### src/rtl/modinv_reduce_sequencer.sv
// Reduce-phase sequencer of the modular invertor: repeats s <- s/2 or (s+q)/2
// through the precalc and copy helpers until k reaches zero.
//
// state      | meaning
// -----------+-------------------------------------------------------------
// IDLE       | waiting for ena; rdy=1
// PRE_ISSUE  | one-cycle pre_ena pulse to the reduce-precalc helper
// PRE_WAIT   | waiting for pre_rdy; timeout counter running
// DECIDE     | sample k_is_nul / s_is_odd; stop or pick u/v for the copy
// COPY_ISSUE | one-cycle cpy_ena pulse to the copy helper
// COPY_WAIT  | waiting for cpy_rdy; then k--, iter++
// DONE       | one-cycle finish state; rdy=1, a new ena is accepted here too
module modinv_reduce_sequencer #(
    parameter int K_NUM_BITS     = 10,
    parameter int TIMEOUT_CYCLES = 255,
    parameter int TMO_BITS       = 8
) (
    input  logic                  clk,
    input  logic                  rst_n,
    input  logic                  ena,
    output logic                  rdy,
    output logic                  err,
    input  logic [K_NUM_BITS-1:0] k_in,
    output logic [K_NUM_BITS-1:0] k_cur,
    output logic [K_NUM_BITS-1:0] iter_cnt,
    output logic                  pre_ena,
    input  logic                  pre_rdy,
    input  logic                  s_is_odd,
    input  logic                  k_is_nul,
    output logic                  cpy_ena,
    output logic                  cpy_sel,
    input  logic                  cpy_rdy
);

    typedef enum logic [2:0] {
        S_IDLE,
        S_PRE_ISSUE,
        S_PRE_WAIT,
        S_DECIDE,
        S_COPY_ISSUE,
        S_COPY_WAIT,
        S_DONE
    } state_t;

    // Abort fires on the last of TIMEOUT_CYCLES wait cycles.
    localparam logic [TMO_BITS-1:0] TMO_LAST = TMO_BITS'(TIMEOUT_CYCLES - 1);

    state_t                  state;
    state_t                  state_nxt;
    logic [K_NUM_BITS-1:0]   k_nxt;
    logic [K_NUM_BITS-1:0]   iter_nxt;
    logic [TMO_BITS-1:0]     tmo_cnt;
    logic [TMO_BITS-1:0]     tmo_nxt;
    logic                    err_nxt;
    logic                    sel_nxt;

    always_ff @(posedge clk or negedge rst_n) begin
        if (!rst_n) begin
            state    <= S_IDLE;
            k_cur    <= '0;
            iter_cnt <= '0;
            tmo_cnt  <= '0;
            err      <= 1'b0;
            cpy_sel  <= 1'b0;
        end else begin
            state    <= state_nxt;
            k_cur    <= k_nxt;
            iter_cnt <= iter_nxt;
            tmo_cnt  <= tmo_nxt;
            err      <= err_nxt;
            cpy_sel  <= sel_nxt;
        end
    end

    always_comb begin
        state_nxt = state;
        k_nxt     = k_cur;
        iter_nxt  = iter_cnt;
        tmo_nxt   = tmo_cnt;
        err_nxt   = err;
        sel_nxt   = cpy_sel;
        rdy       = 1'b0;
        pre_ena   = 1'b0;
        cpy_ena   = 1'b0;

        case (state)
            S_IDLE, S_DONE: begin
                rdy = 1'b1;
                if (ena) begin
                    k_nxt     = k_in;
                    iter_nxt  = '0;
                    err_nxt   = 1'b0;
                    state_nxt = S_PRE_ISSUE;
                end else begin
                    state_nxt = S_IDLE;
                end
            end

            S_PRE_ISSUE: begin
                pre_ena   = 1'b1;
                tmo_nxt   = '0;
                state_nxt = S_PRE_WAIT;
            end

            S_PRE_WAIT: begin
                if (pre_rdy) begin
                    state_nxt = S_DECIDE;
                end else if (tmo_cnt == TMO_LAST) begin
                    err_nxt   = 1'b1;
                    state_nxt = S_DONE;
                end else begin
                    tmo_nxt = tmo_cnt + TMO_BITS'(1);
                end
            end

            S_DECIDE: begin
                if (k_is_nul) begin
                    state_nxt = S_DONE;
                end else begin
                    sel_nxt   = s_is_odd;
                    state_nxt = S_COPY_ISSUE;
                end
            end

            S_COPY_ISSUE: begin
                cpy_ena   = 1'b1;
                tmo_nxt   = '0;
                state_nxt = S_COPY_WAIT;
            end

            S_COPY_WAIT: begin
                if (cpy_rdy) begin
                    // Guarded so a misbehaving helper flag can never wrap k.
                    if (k_cur != '0) begin
                        k_nxt = k_cur - K_NUM_BITS'(1);
                    end
                    iter_nxt  = iter_cnt + K_NUM_BITS'(1);
                    state_nxt = S_PRE_ISSUE;
                end else if (tmo_cnt == TMO_LAST) begin
                    err_nxt   = 1'b1;
                    state_nxt = S_DONE;
                end else begin
                    tmo_nxt = tmo_cnt + TMO_BITS'(1);
                end
            end

            default: begin
                state_nxt = S_IDLE;
            end
        endcase
    end

endmodule
### config.mk
export PLATFORM = ihp-sg13g2
export DESIGN_NAME = modinv_reduce_sequencer
export DESIGN_NICKNAME = d
export VERILOG_FILES = /design/src/rtl/modinv_reduce_sequencer.sv
export SDC_FILE = /design/constraint.sdc
export NUM_CORES = 1
export LEC_CHECK = 0
export ABC_AREA = 1
export BUFFER_PORTS_ARGS = -buffer_cell sg13g2_buf_2
export CAP_MARGIN = 10
export CORE_MARGIN = 20
export CORE_UTILIZATION = 28
export CTS_CLUSTER_DIAMETER = 150
export DETAILED_ROUTE_END_ITERATION = 6
export GPL_ROUTABILITY_DRIVEN = 0
export PLACE_DENSITY = 0.52
export SYNTH_ARGS = -nofsm -noshare
export SYNTH_HDL_FRONTEND = slang
export SYNTH_SLANG_ARGS = --single-unit
### constraint.sdc
create_clock -name clk -period 1.05 [get_ports clk]
set_input_delay 0.1575 -clock clk [delete_from_list [all_inputs] [get_ports clk]]
set_output_delay 0.1575 -clock clk [all_outputs]
set_load 0.02 [all_outputs]
=== Word-level counts from Yosys, hierarchy flattened ===
Cells that the tools add are included.

* Eq/ne operators: 12
* Shift operators: 0
* Mux-type cells: 25
* Reductions and logical operators: 12
* Bitwise logic cells: 1
* $mul: 0
* Magnitude comparators: 0
* $add $sub $neg: 3
* Divide/modulo/power cells: 0

{| class="wikitable"
|+ Operator list
! operator !! count
|-
| 10-bit two-way mux || 5
|-
| 10-bit one-hot mux with 2 select lines || 2
|-
| 8-bit two-way mux || 3
|-
| 8-bit one-hot mux with 3 select lines || 1
|-
| 3-bit one-hot mux with 6 select lines || 1
|-
| 10-bit by 1-bit adder with 10-bit output, second input constant || 1
|-
| 2-bit inequality test, second input constant || 5
|-
| 10-bit nonzero test || 1
|-
| 10-bit by 1-bit subtractor with 10-bit output, second input constant || 1
|-
| 3-bit == test, second input constant || 3
|-
| 3-bit two-way mux || 3
|-
| 8-bit by 1-bit adder with 8-bit output, second input constant || 1
|-
| 8-bit == test, second input constant || 1
|-
| 1-bit two-way mux || 8
|-
| 4-bit AND reduction || 2
|-
| 3-bit by 2-bit == test with 1-bit output, second input constant || 2
|-
| 3-bit AND reduction || 2
|-
| 3-bit nonzero test || 2
|-
| 2-bit OR reduction || 2
|-
| 3-bit by 1-bit == test with 1-bit output, second input constant || 1
|-
| 3-bit zero test || 1
|-
| 1-bit one-hot mux with 3 select lines || 1
|-
| 2-bit two-way mux || 1
|-
| 2-bit AND reduction || 1
|-
| other kinds (2) || 2
|}

* ROM bits: 0
* Memories kept: 0
* RAM bits: 0
* Register bits after elaboration: 33
* Latch bits: 0

=== Depth between registers and ports, before layout ===
Gate-level depths: netlist (run 1).

* Word-level depth: 4
* Mapped depth: 12
* Mapped depth without buffers: 12

=== Least setup slack after synthesis (run 1) ===
Ideal clock, no wire load.

* Kind: reg2reg
* Start point: register state[2]
* End point: register iter_cnt[7]
* Path buffers: 0
* Period minus slack after synthesis: 1.294 ns
* Setup slack: -0.244 ns
* Cell stages (with the launch flop): 11
* Data required time: 0.931 ns
* Arrival: 1.175 ns
* Cell sequence: dfrbpq_1 inv_1 nand2_2 inv_1 nor3_1 nand2_2 nand2_2 nand2_1 nor4_2 nand2_1 nor2b_1

* Cells in the longest elaborated chain, start to end: 4
* Elaborated cells on any way between the ends: 9
* Classes of those cells: 4 x eq/ne; 1 x mux; 4 x reduce/logical

{| class="wikitable"
|+ Ends and longest elaborated chain
! what !! RTL line !! text
|-
| from (decl) || 48 || <nowiki>state_t state;</nowiki>
|-
| from (signal assigned) || 66 || <nowiki>state <= state_nxt;</nowiki>
|-
| 3-bit == test / 3-bit zero test (equally long branches) || 86 || <nowiki>case (state)</nowiki>
|-
| 2-bit OR reduction || 86 ||
|-
| 2-bit inequality test (no source line) / 2-bit nonzero test (equally long branches) || n/a ||
|-
| 3-bit AND reduction (no source line) || n/a ||
|-
| to (signal assigned) || 68 || <nowiki>iter_cnt <= iter_nxt;</nowiki>
|-
| to (decl) || 25 || <nowiki>output logic [K_NUM_BITS-1:0] iter_cnt,</nowiki>
|}

Several ways; a longest one is shown, not always the timed one.
A chain may end at the register's enable or synchronous reset.

=== Worst setup path in the final report (run 1) ===
* Start point: register k_cur[0]
* End point: register k_cur[3]

* Cells in the longest elaborated chain, start to end: 4
* Elaborated cells on any way between the ends: 7
* Classes of those cells: 1 x add/sub; 1 x eq/ne; 3 x mux; 2 x reduce/logical

{| class="wikitable"
|+ Ends and longest elaborated chain
! what !! RTL line !! text
|-
| from (decl) || 24 || <nowiki>output logic [K_NUM_BITS-1:0] k_cur,</nowiki>
|-
| from (signal assigned) || 67 || <nowiki>k_cur <= k_nxt;</nowiki>
|-
| 10-bit by 1-bit subtractor with 10-bit output || 135 || <nowiki>k_nxt = k_cur - K_NUM_BITS'(1);</nowiki>
|-
| 10-bit two-way mux || 134 || <nowiki>if (k_cur != '0) begin</nowiki>
|-
| 10-bit two-way mux || 132 || <nowiki>if (cpy_rdy) begin</nowiki>
|-
| 10-bit one-hot mux with 2 select lines || 86 ||
|}

Several ways; a longest one is shown, not always the timed one. The select of a mux whose other input is x is not followed.

==> results.yml, run 1 <==
die:
  initial_utilization_pct: 28.9
  num_tap_cells: 0
  die_w_um: 149
  ioPinCount: 42
  die_area_um2: 22100
  die_h_um: 149
  core_area_um2: 11400
  fp-row-count: 28
sta:
  period_needed_ns: 1.17
  fin_ws_ns: -0.118
  fmax_mhz: 856
  tns_ns: -1.78
  hold_viol: 0
  rsz0062_at_grt: "true"
  setup_viol: 24
  worst_pin_slew_ns: 0.239
  min_period_over_period_pct: 111
  clock_skew_ns: 0.00303
  slew_headroom_pct: 90.5
  fanout_violations: 0
  drv_slew: 0
synthesis:
  synth_area_um2: 3300
  yosysMostFrequentCell: "nand2_1"
  ys_types: 28
  synth_top_area_cell: "dfrbpq_1"
  synth_flop_cell: "dfrbpq_1"
  synth_fp_nets: 249
  ys_seq_area_share_pct: 48.9
  synth_top_cell_area_share_pct: 48.9
  ys_warn_count: 1
  synthTopCellsByArea: "dfrbpq_1 (49%), nand2_1 (7.9%), o21ai_1 (6.6%)"
  synth_common_cells: "nand2_1 (36), dfrbpq_1 (33), inv_1 (33), nor2_1 (25), o21ai_1 (24)"
  ys_ff_latch: 33
  syn_inst: 232
  avgSynthCellArea_um2: 14.2
place:
  dp.final_hpwl_mm: 5.84
  place_area_um2: 4360
  numPortBuffers: 41
power:
  totalPowerFinal_uw: 5450
  ir_drop_mv: 11.5
  cellPowerDensity_nw_per_um2: 1120
  power.leakage_uw: 0.430
detailed_routing:
  wl_per_cell_um: 19.4
  vias: 1943
  first_pass_iters: 4
  first_iter_violations: 83
  drt_wl_total_mm: 7.47
  antenna_left: 0
  metal4_length_um: 132
  route.detailed.drc: 0
  vias_per_cell: 5.05
  metal3_length_mm: 3.40
  wl_metal2_mm: 3.94
critical_path:
  cp.arrival_ns: 1.26
  reg2reg_depth: 8
  cp-end-kind: "flip-flop"
  worstSetupPathType: "flip-flop to flip-flop"
  critPathMaxFanout: 8
  critical_path.startpoint_type: "flip-flop"
  crit_required_ns: 1.14
global_route:
  grt_pass1_wl_mm: 11.4
  antenna_found_initial: 0
  grt_overflow: 0
  grt_pass1_vias: 1958
  track_usage_pct: 4.67
  grt_max_degree: 9
final_layout:
  num_antenna_cells: 0
  nets: 397
  post-route-cell-area_um2: 4860
  final_layout_size_suffix_gt1_share_pct: 34.0
  syn_to_final_growth_pct: 47.0
clock_tree:
  clockBufferDepth: 2
  clk_pin_slew_ns: 0.04
  cts_buffers: 9
  holdBufCountCts: 0
  htree_num_levels: 3
  cts.sinks: 33
  clkLatencyLatePin_ns: 0.22
  cts_tree: "built"
  root_buffer: "buf_4"
hold_path:
  whs_path_depth: 2
  hp-class: "input pin to flip-flop"
job:
  maxCapViolCount: 0
status:
  violations: "negative setup slack"
  outcome: "complete, but fails checks"
-- critical path: stages (launching register included) --
cell      delay (ns)
dfrbpq_2        0.19
nor2_2          0.06
nand4_1         0.15
nor3_2          0.15
nand4_1         0.18
a21oi_2         0.12
buf_8           0.10
nand2_1         0.05
o21ai_1         0.04
-- path summary, 6_finish.rpt --
kind / start / to / slack (ns)
worst max-delay path: k_cur[0]$_DFFE_PN0P_ / k_cur[3]$_DFFE_PN0P_ / -0.12
worst min-delay path: s_is_odd / cpy_sel$_DFFE_PN0P_ / 0.12
worst max register to register: k_cur[0]$_DFFE_PN0P_ / k_cur[3]$_DFFE_PN0P_ / -0.12
worst min register to register: tmo_cnt[1]$_DFFE_PN0P_ / tmo_cnt[1]$_DFFE_PN0P_ / 0.32
max in group asynchronous: rst_n / state[1]$_DFF_PN0_ / 0.56
min in group asynchronous: rst_n / state[0]$_DFF_PN0_ / 0.18
-- cell families after synthesis --
| logic type | synth area share [%] |
|---|---|
| multiplexers | 0.549 |
| AND/OR/NAND/NOR | 29.9 |
| flip-flops | 48.9 |
| XOR/XNOR | 1.32 |
| AO/OA/AOI/OAI | 12.5 |
| buffers and inverters | 6.81 |
-- layout by cell type, fill, tap and decap left out, drive strengths merged --
cell type and count:
nor4 2, dfrbpq 33, nand2b 4, nand3b 1, inv 42, a221oi 1
nor3 15, nand2 41, a22oi 1, nor2 29, xnor2 3, and2 2
a21oi 18, o21ai 24, nor2b 4, or2 1, buf 148, nand3 9
nand4 5, or4 1, mux2 1
-- area by class of cell --
cell class                 instances  area, µm²
clock buffer                       9        131
inverter                          35        220
sequential                        33       1630
clock inverter                     7       38.1
fill                             754       6570
timing repair buffer             139       1220
multi-input combinational        162       1620
-- flip-flops by register name, indices dropped and copies added, names as in the netlist --
register and cells:
tmo_cnt 8, iter_cnt 10, err 1, cpy_sel 1
k_cur 10, state 3
-- per-stage QoR --
| step | utilization, % | hold slack [ns] | cells | setup slack (ns) |
|---|---|---|---|---|
| 2_1_floorplan | - | 0.255 | 232 | -0.163 |
| 3_3_place_gp | 38.1 | 0.299 | 346 | -0.124 |
| 3_5_place_dp | 38.1 | 0.303 | 346 | -0.112 |
| 4_1_cts | 40.8 | 0.113 | 376 | -0.119 |
| 5_1_grt | 42.5 | 0.112 | 385 | -0.248 |
| 6_report | 42.5 | 0.123 | 385 | -0.118 |
-- power breakdown --
| part | switching, µW | total, µW | internal [µW] |
|---|---|---|---|
| combinational | 1290 | 2380 | 1090 |
| sequential | 151 | 2420 | 2260 |
| clock | 321 | 655 | 334 |
-- timing repair --
| item | 4_1_cts | 5_1_grt |
|---|---|---|
| setup buffers | 16 | 14 |
| pin swaps | 12 | 17 |
| gates resized for setup | 9 | 31 |
| endpoints found under the setup margin | 26 | 34 |
-- metal layers --
| layer | up-vias | track usage, % | share of wire, % |
|---|---|---|---|
| Metal1 | 1090 | - | - |
| Metal2 | 828 | 11.2 | 53 |
| Metal3 | 25 | 7.85 | 45 |
| Metal4 | 0 | 0 | 1.8 |
| Metal5 | - | 0 | 0 |
Power figures use the tool's default switching activity.
==> run 2, diff against run 1 <==
PLACE_DENSITY = not set   (was 0.52)
==> results.yml, run 2 (synthesis results as in run 1) <==
detailed_routing:
  drt_wl_total_mm: 7.82
  vias_per_cell: 5.10
  first_iter_violations: 70
  wl_per_cell_um: 20.2
  first_pass_iters: 4
  antenna_left: 0
  route.detailed.drc: 0
  vias: 1977
global_route:
  antenna_found_initial: 0
  grt_pass1_vias: 2013
  track_usage_pct: 4.73
  grt_max_degree: 9
  grt_pass1_wl_mm: 11.5
  grt_overflow: 0
final_layout:
  num_antenna_cells: 0
  fillers: 741
  post-route-cell-area_um2: 4970
  nets: 400
  regArea_um2: 1630
  final_common_cell: "buf_1"
  reg_top3: "iter_cnt: 10 flops, k_cur: 10 flops, tmo_cnt: 8 flops"
  final_util_pct: 43.5
  most-common-layout-cells: "buf_1 (78), buf_2 (52), inv_1 (30)"
  syn_to_final_growth_pct: 50.5
  fin_cells: 388
  final_layout_size_suffix_gt1_share_pct: 36.1
  multi_input_area_um2: 1640
die:
  core_area_um2: 11400
  die_area_um2: 22100
  ioPinCount: 42
  fp-row-count: 28
  die_h_um: 149
  num_tap_cells: 0
  die_w_um: 149
  initial_utilization_pct: 28.9
clock_tree:
  clk_pin_slew_ns: 0.04
  clockBufferDepth: 2
  root_buffer: "buf_4"
  cts_tree: "built"
  cts_buffers: 9
  clkLatencyLatePin_ns: 0.23
  cts.sinks: 33
  htree_num_levels: 3
place:
  numPortBuffers: 41
  dp.final_hpwl_mm: 5.96
  place_area_um2: 4300
  post-place-cells: 343
sta:
  period_needed_ns: 1.18
  fmax_mhz: 846
  clock_skew_ns: 0.00386
  hold_viol: 0
  fin_ws_ns: -0.132
  min_period_over_period_pct: 113
  worst_pin_slew_ns: 0.235
  drv_slew: 0
  setup_viol: 31
  rsz0062_at_grt: "true"
  fanout_violations: 0
  slew_headroom_pct: 90.6
hold_path:
  whs_path_depth: 2
  hp-class: "input pin to flip-flop"
  hold_start: "s_is_odd"
critical_path:
  worstSetupPathType: "flip-flop to flip-flop"
  reg2reg_depth: 12
  critical-path-max-stage-delay_ns: 0.20
  cp_num_buf_inv: 6
  critPathMaxFanout: 4
  slowest_stage: "dfrbpq_2"
  crit_family: "simple AND/OR/NAND/NOR gates"
  crit_chain: "inv_4 -> nor2_2 -> inv_2 -> nor2_2 -> buf_1 -> buf_2 -> buf_8 -> buf_1 -> nor2_1 -> nor3_1 -> nand2_1 -> nand2_1"
  cp.depth: 12
  critical_path.startpoint_type: "flip-flop"
  r2r-start: "state[2]$_DFF_PN0_"
  worstSetupStartpoint: "state[2]$_DFF_PN0_"
  cp.arrival_ns: 1.29
  crit_required_ns: 1.16
  cp-end-kind: "flip-flop"
status:
  outcome: "complete, but fails checks"
  violations: "negative setup slack"
power:
  ir_drop_mv: 10.1
  power.leakage_uw: 0.425
  cellPowerDensity_nw_per_um2: 1130
job:
  maxCapViolCount: 0
[run 2: cell types whose count changed in the layout (fill, tap and decap cells not counted), sizes merged]
cell	delta
buf	+3
[run 2: metal layers]
metal	vias to the layer above	wire length (µm)	global-route usage, %
Metal3	21	3350	7.73
Metal5	-	0	0
Metal2	855	4330	11.7
Metal4	0	144	0
Metal1	1101	-	-
[run 2: timing repair]
| item | 4_1_cts | 5_1_grt |
|---|---|---|
| resized for setup | 22 | 39 |
| setup buffers | 17 | 19 |
| hold buffers | 0 | 0 |
| endpoints found under the hold margin | 0 | 0 |
| setup endpoints to repair | 33 | 35 |
| pin swaps | 10 | 25 |
[run 2: layout make-up]
type / instances / area share [%]
Clock buffer: 9 / 2.63
Sequential cell: 33 / 32.8
Multi-Input combinational cell: 162 / 32.9
Clock inverter: 7 / 0.766
Timing Repair Buffer: 142 / 26.2
Inverter: 35 / 4.71
[run 2: stage by stage]
step                      setup WS (ns)  power (µW)  hold WS (ns)  setup TNS (ns)
final                            -0.132        5630         0.122           -2.80
after floorplan                  -0.163        3570         0.255           -2.00
after CTS                        -0.131        5370         0.109           -2.43
after global routing             -0.244        5970        0.0997           -5.74
after detailed placement         -0.139        4530         0.280           -2.44
after global placement          -0.0994        4500         0.277           -1.58
[run 2: power breakdown]
group          switching [µW]  internal, µW
registers                 166          2260
clock network             332           334
logic                    1340          1190
total                    1840          3790
[run 2: final timing paths]
check	end	slack (ns)
worst max register to register	k_cur[9]$_DFFE_PN0P_	-0.13
worst max-delay path	k_cur[9]$_DFFE_PN0P_	-0.13
worst min-delay path	cpy_sel$_DFFE_PN0P_	0.12
max in group asynchronous	tmo_cnt[4]$_DFFE_PN0P_	0.57
min in group asynchronous	tmo_cnt[5]$_DFFE_PN0P_	0.17
worst min register to register	err$_DFFE_PN0P_	0.29
[run 2: worst reg2reg max path: stages, from the launching register on]
cell and delay, ns:
dfrbpq_2 0.20, inv_4 0.03, nor2_2 0.08, inv_2 0.05, nor2_2 0.10, buf_1 0.09, buf_2 0.07, buf_8 0.07
buf_1 0.11, nor2_1 0.06, nor3_1 0.10, nand2_1 0.07, nand2_1 0.04
==> run 3, diff against run 2 <==
SETUP_SLACK_MARGIN = 0.2   (was not set)
clock period = 1.1 ns   (was 1.05 ns; I/O delays follow)
==> results.yml, run 3 (synthesis results as in run 1) <==
clock_tree:
  htree_num_levels: 3
  cts.sinks: 33
  root_buffer: "buf_4"
  holdBufCountCts: 0
  cts_tree: "built"
  cts_buffers: 9
  clk_pin_slew_ns: 0.04
  clkLatencyLatePin_ns: 0.22
  clockBufferDepth: 2
global_route:
  track_usage_pct: 5.02
  antenna_found_initial: 0
  grt_max_degree: 9
  grtUsagemetal3_pct: 7.67
  grt_pass1_wl_mm: 12.5
  grt_most_used_layer: "Metal2"
  grt_pass1_vias: 2012
  use_metal2_pct: 13.1
  grt_overflow: 0
  globalRoutemetal4Util_pct: 0
critical_path:
  cp.arrival_ns: 1.30
  critical_path.startpoint_type: "flip-flop"
  slowest_stage: "dfrbpq_2"
  crit_top_cell: "nand4_1"
  cp_num_buf_inv: 2
  crit_end: "k_cur[1]$_DFFE_PN0P_"
  ff2ff_setup_slack_ns: -0.12
  crit_chain: "nor2_2 -> nand4_1 -> nor3_2 -> nand4_1 -> buf_2 -> a21oi_2 -> buf_8 -> nand2_2 -> o21ai_1"
  crit_family: "simple AND/OR/NAND/NOR gates"
  cp.depth: 9
  cp-end-kind: "flip-flop"
  r2r_end: "k_cur[1]$_DFFE_PN0P_"
  reg2reg_depth: 9
  worstSetupPathType: "flip-flop to flip-flop"
  crit_required_ns: 1.18
  r2r-start: "k_cur[0]$_DFFE_PN0P_"
  worstSetupStartpoint: "k_cur[0]$_DFFE_PN0P_"
  critical-path-max-stage-delay_ns: 0.19
  critPathMaxFanout: 8
status:
  violations: "negative setup slack"
  outcome: "complete, but fails checks"
sta:
  period_needed_ns: 1.22
  tns_ns: -1.36
  hold_viol: 0
  fin_ws_ns: -0.117
  fanout_violations: 0
  drv_slew: 0
  rsz0062_at_grt: "true"
  min_period_over_period_pct: 111
  fmax_mhz: 822
  setup_viol: 23
  slew_headroom_pct: 90.5
  worst_pin_slew_ns: 0.239
  clock_skew_ns: 0.00403
detailed_routing:
  first_iter_violations: 87
  vias_per_cell: 5.16
  wl_per_cell_um: 21.0
  vias: 2016
  metal4_length_um: 91
  route.detailed.drc: 0
  drt_wl_total_mm: 8.20
  first_pass_iters: 4
  wl_metal2_mm: 4.73
  metal3_length_mm: 3.39
  antenna_left: 0
hold_path:
  whs_path_depth: 2
  hp-class: "input pin to flip-flop"
die:
  fp-row-count: 28
  initial_utilization_pct: 28.9
  die_w_um: 149
  ioPinCount: 42
  die_area_um2: 22100
  die_h_um: 149
  core_area_um2: 11400
  num_tap_cells: 0
final_layout:
  num_antenna_cells: 0
  post-route-cell-area_um2: 5030
  most-common-layout-cells: "buf_1 (74), buf_2 (58), inv_1 (30)"
  nets: 403
  fillers: 741
  final_layout_size_suffix_gt1_share_pct: 38.9
  final_common_cell: "buf_1"
  reg_top3: "iter_cnt: 10 flops, k_cur: 10 flops, tmo_cnt: 8 flops"
  syn_to_final_growth_pct: 52.3
job:
  maxCapViolCount: 0
power:
  ir_drop_mv: 25.3
  cellPowerDensity_nw_per_um2: 1070
  power.leakage_uw: 0.425
place:
  pre_cts_slack_ns: -0.112
  numPortBuffers: 41
  dp.final_hpwl_mm: 6.07
  place_area_um2: 4300
run 3: cell count changes in the layout (fill, tap and decap cells not counted), sizes merged:
cell  previous run  this run
buf            151       154
run 3: worst min-delay path by stage:
| stage | start | to | slack, ns |
|---|---|---|---|
| global route | s_is_odd | cpy_sel$_DFFE_PN0P_ | 0.14 |
| detailed placement | tmo_cnt[1]$_DFFE_PN0P_ | tmo_cnt[1]$_DFFE_PN0P_ | 0.30 |
| finish | s_is_odd | cpy_sel$_DFFE_PN0P_ | 0.15 |
| global placement | tmo_cnt[1]$_DFFE_PN0P_ | tmo_cnt[1]$_DFFE_PN0P_ | 0.29 |
| floorplan | rst_n | cpy_sel$_DFFE_PN0P_ | 0.26 |
| CTS | s_is_odd | cpy_sel$_DFFE_PN0P_ | 0.15 |
run 3: timing repair:
item,in CTS,in global routing
setup endpoints to repair,35,36
hold endpoints to repair,0,0
gates cloned,0,0
pin swaps,24,18
resized for setup,43,13
setup buffers,32,4
run 3: power breakdown:
part           switching (µW)  internal (µW)
Sequential                166           2170
Combinational            1310           1130
Clock                     305            319
run 3: routing by layer:
metal	vias up	part of all wire, %
Metal1	1102	-
Metal2	900	58
Metal3	14	41
Metal4	0	1.1
Metal5	-	0
run 3: final cells by class:
class,count,area [µm²],share of cell area (%)
Clock inverter,7,38.1,0.757
Inverter,35,241,4.79
Clock buffer,9,131,2.60
Sequential cell,33,1630,32.5
Timing Repair Buffer,145,1340,26.7
Multi-Input combinational cell,162,1650,32.7
run 3: per-stage QoR:
step                      util [%]  cells  total power, µW  hold WS (ns)
after floorplan                  -    232             3450         0.262
after global placement        37.7    339             4290         0.295
after detailed placement      37.7    339             4340         0.301
after CTS                     43.3    387             5350         0.147
after global routing          44.0    391             5700         0.138
final                         44.0    391             5400         0.146
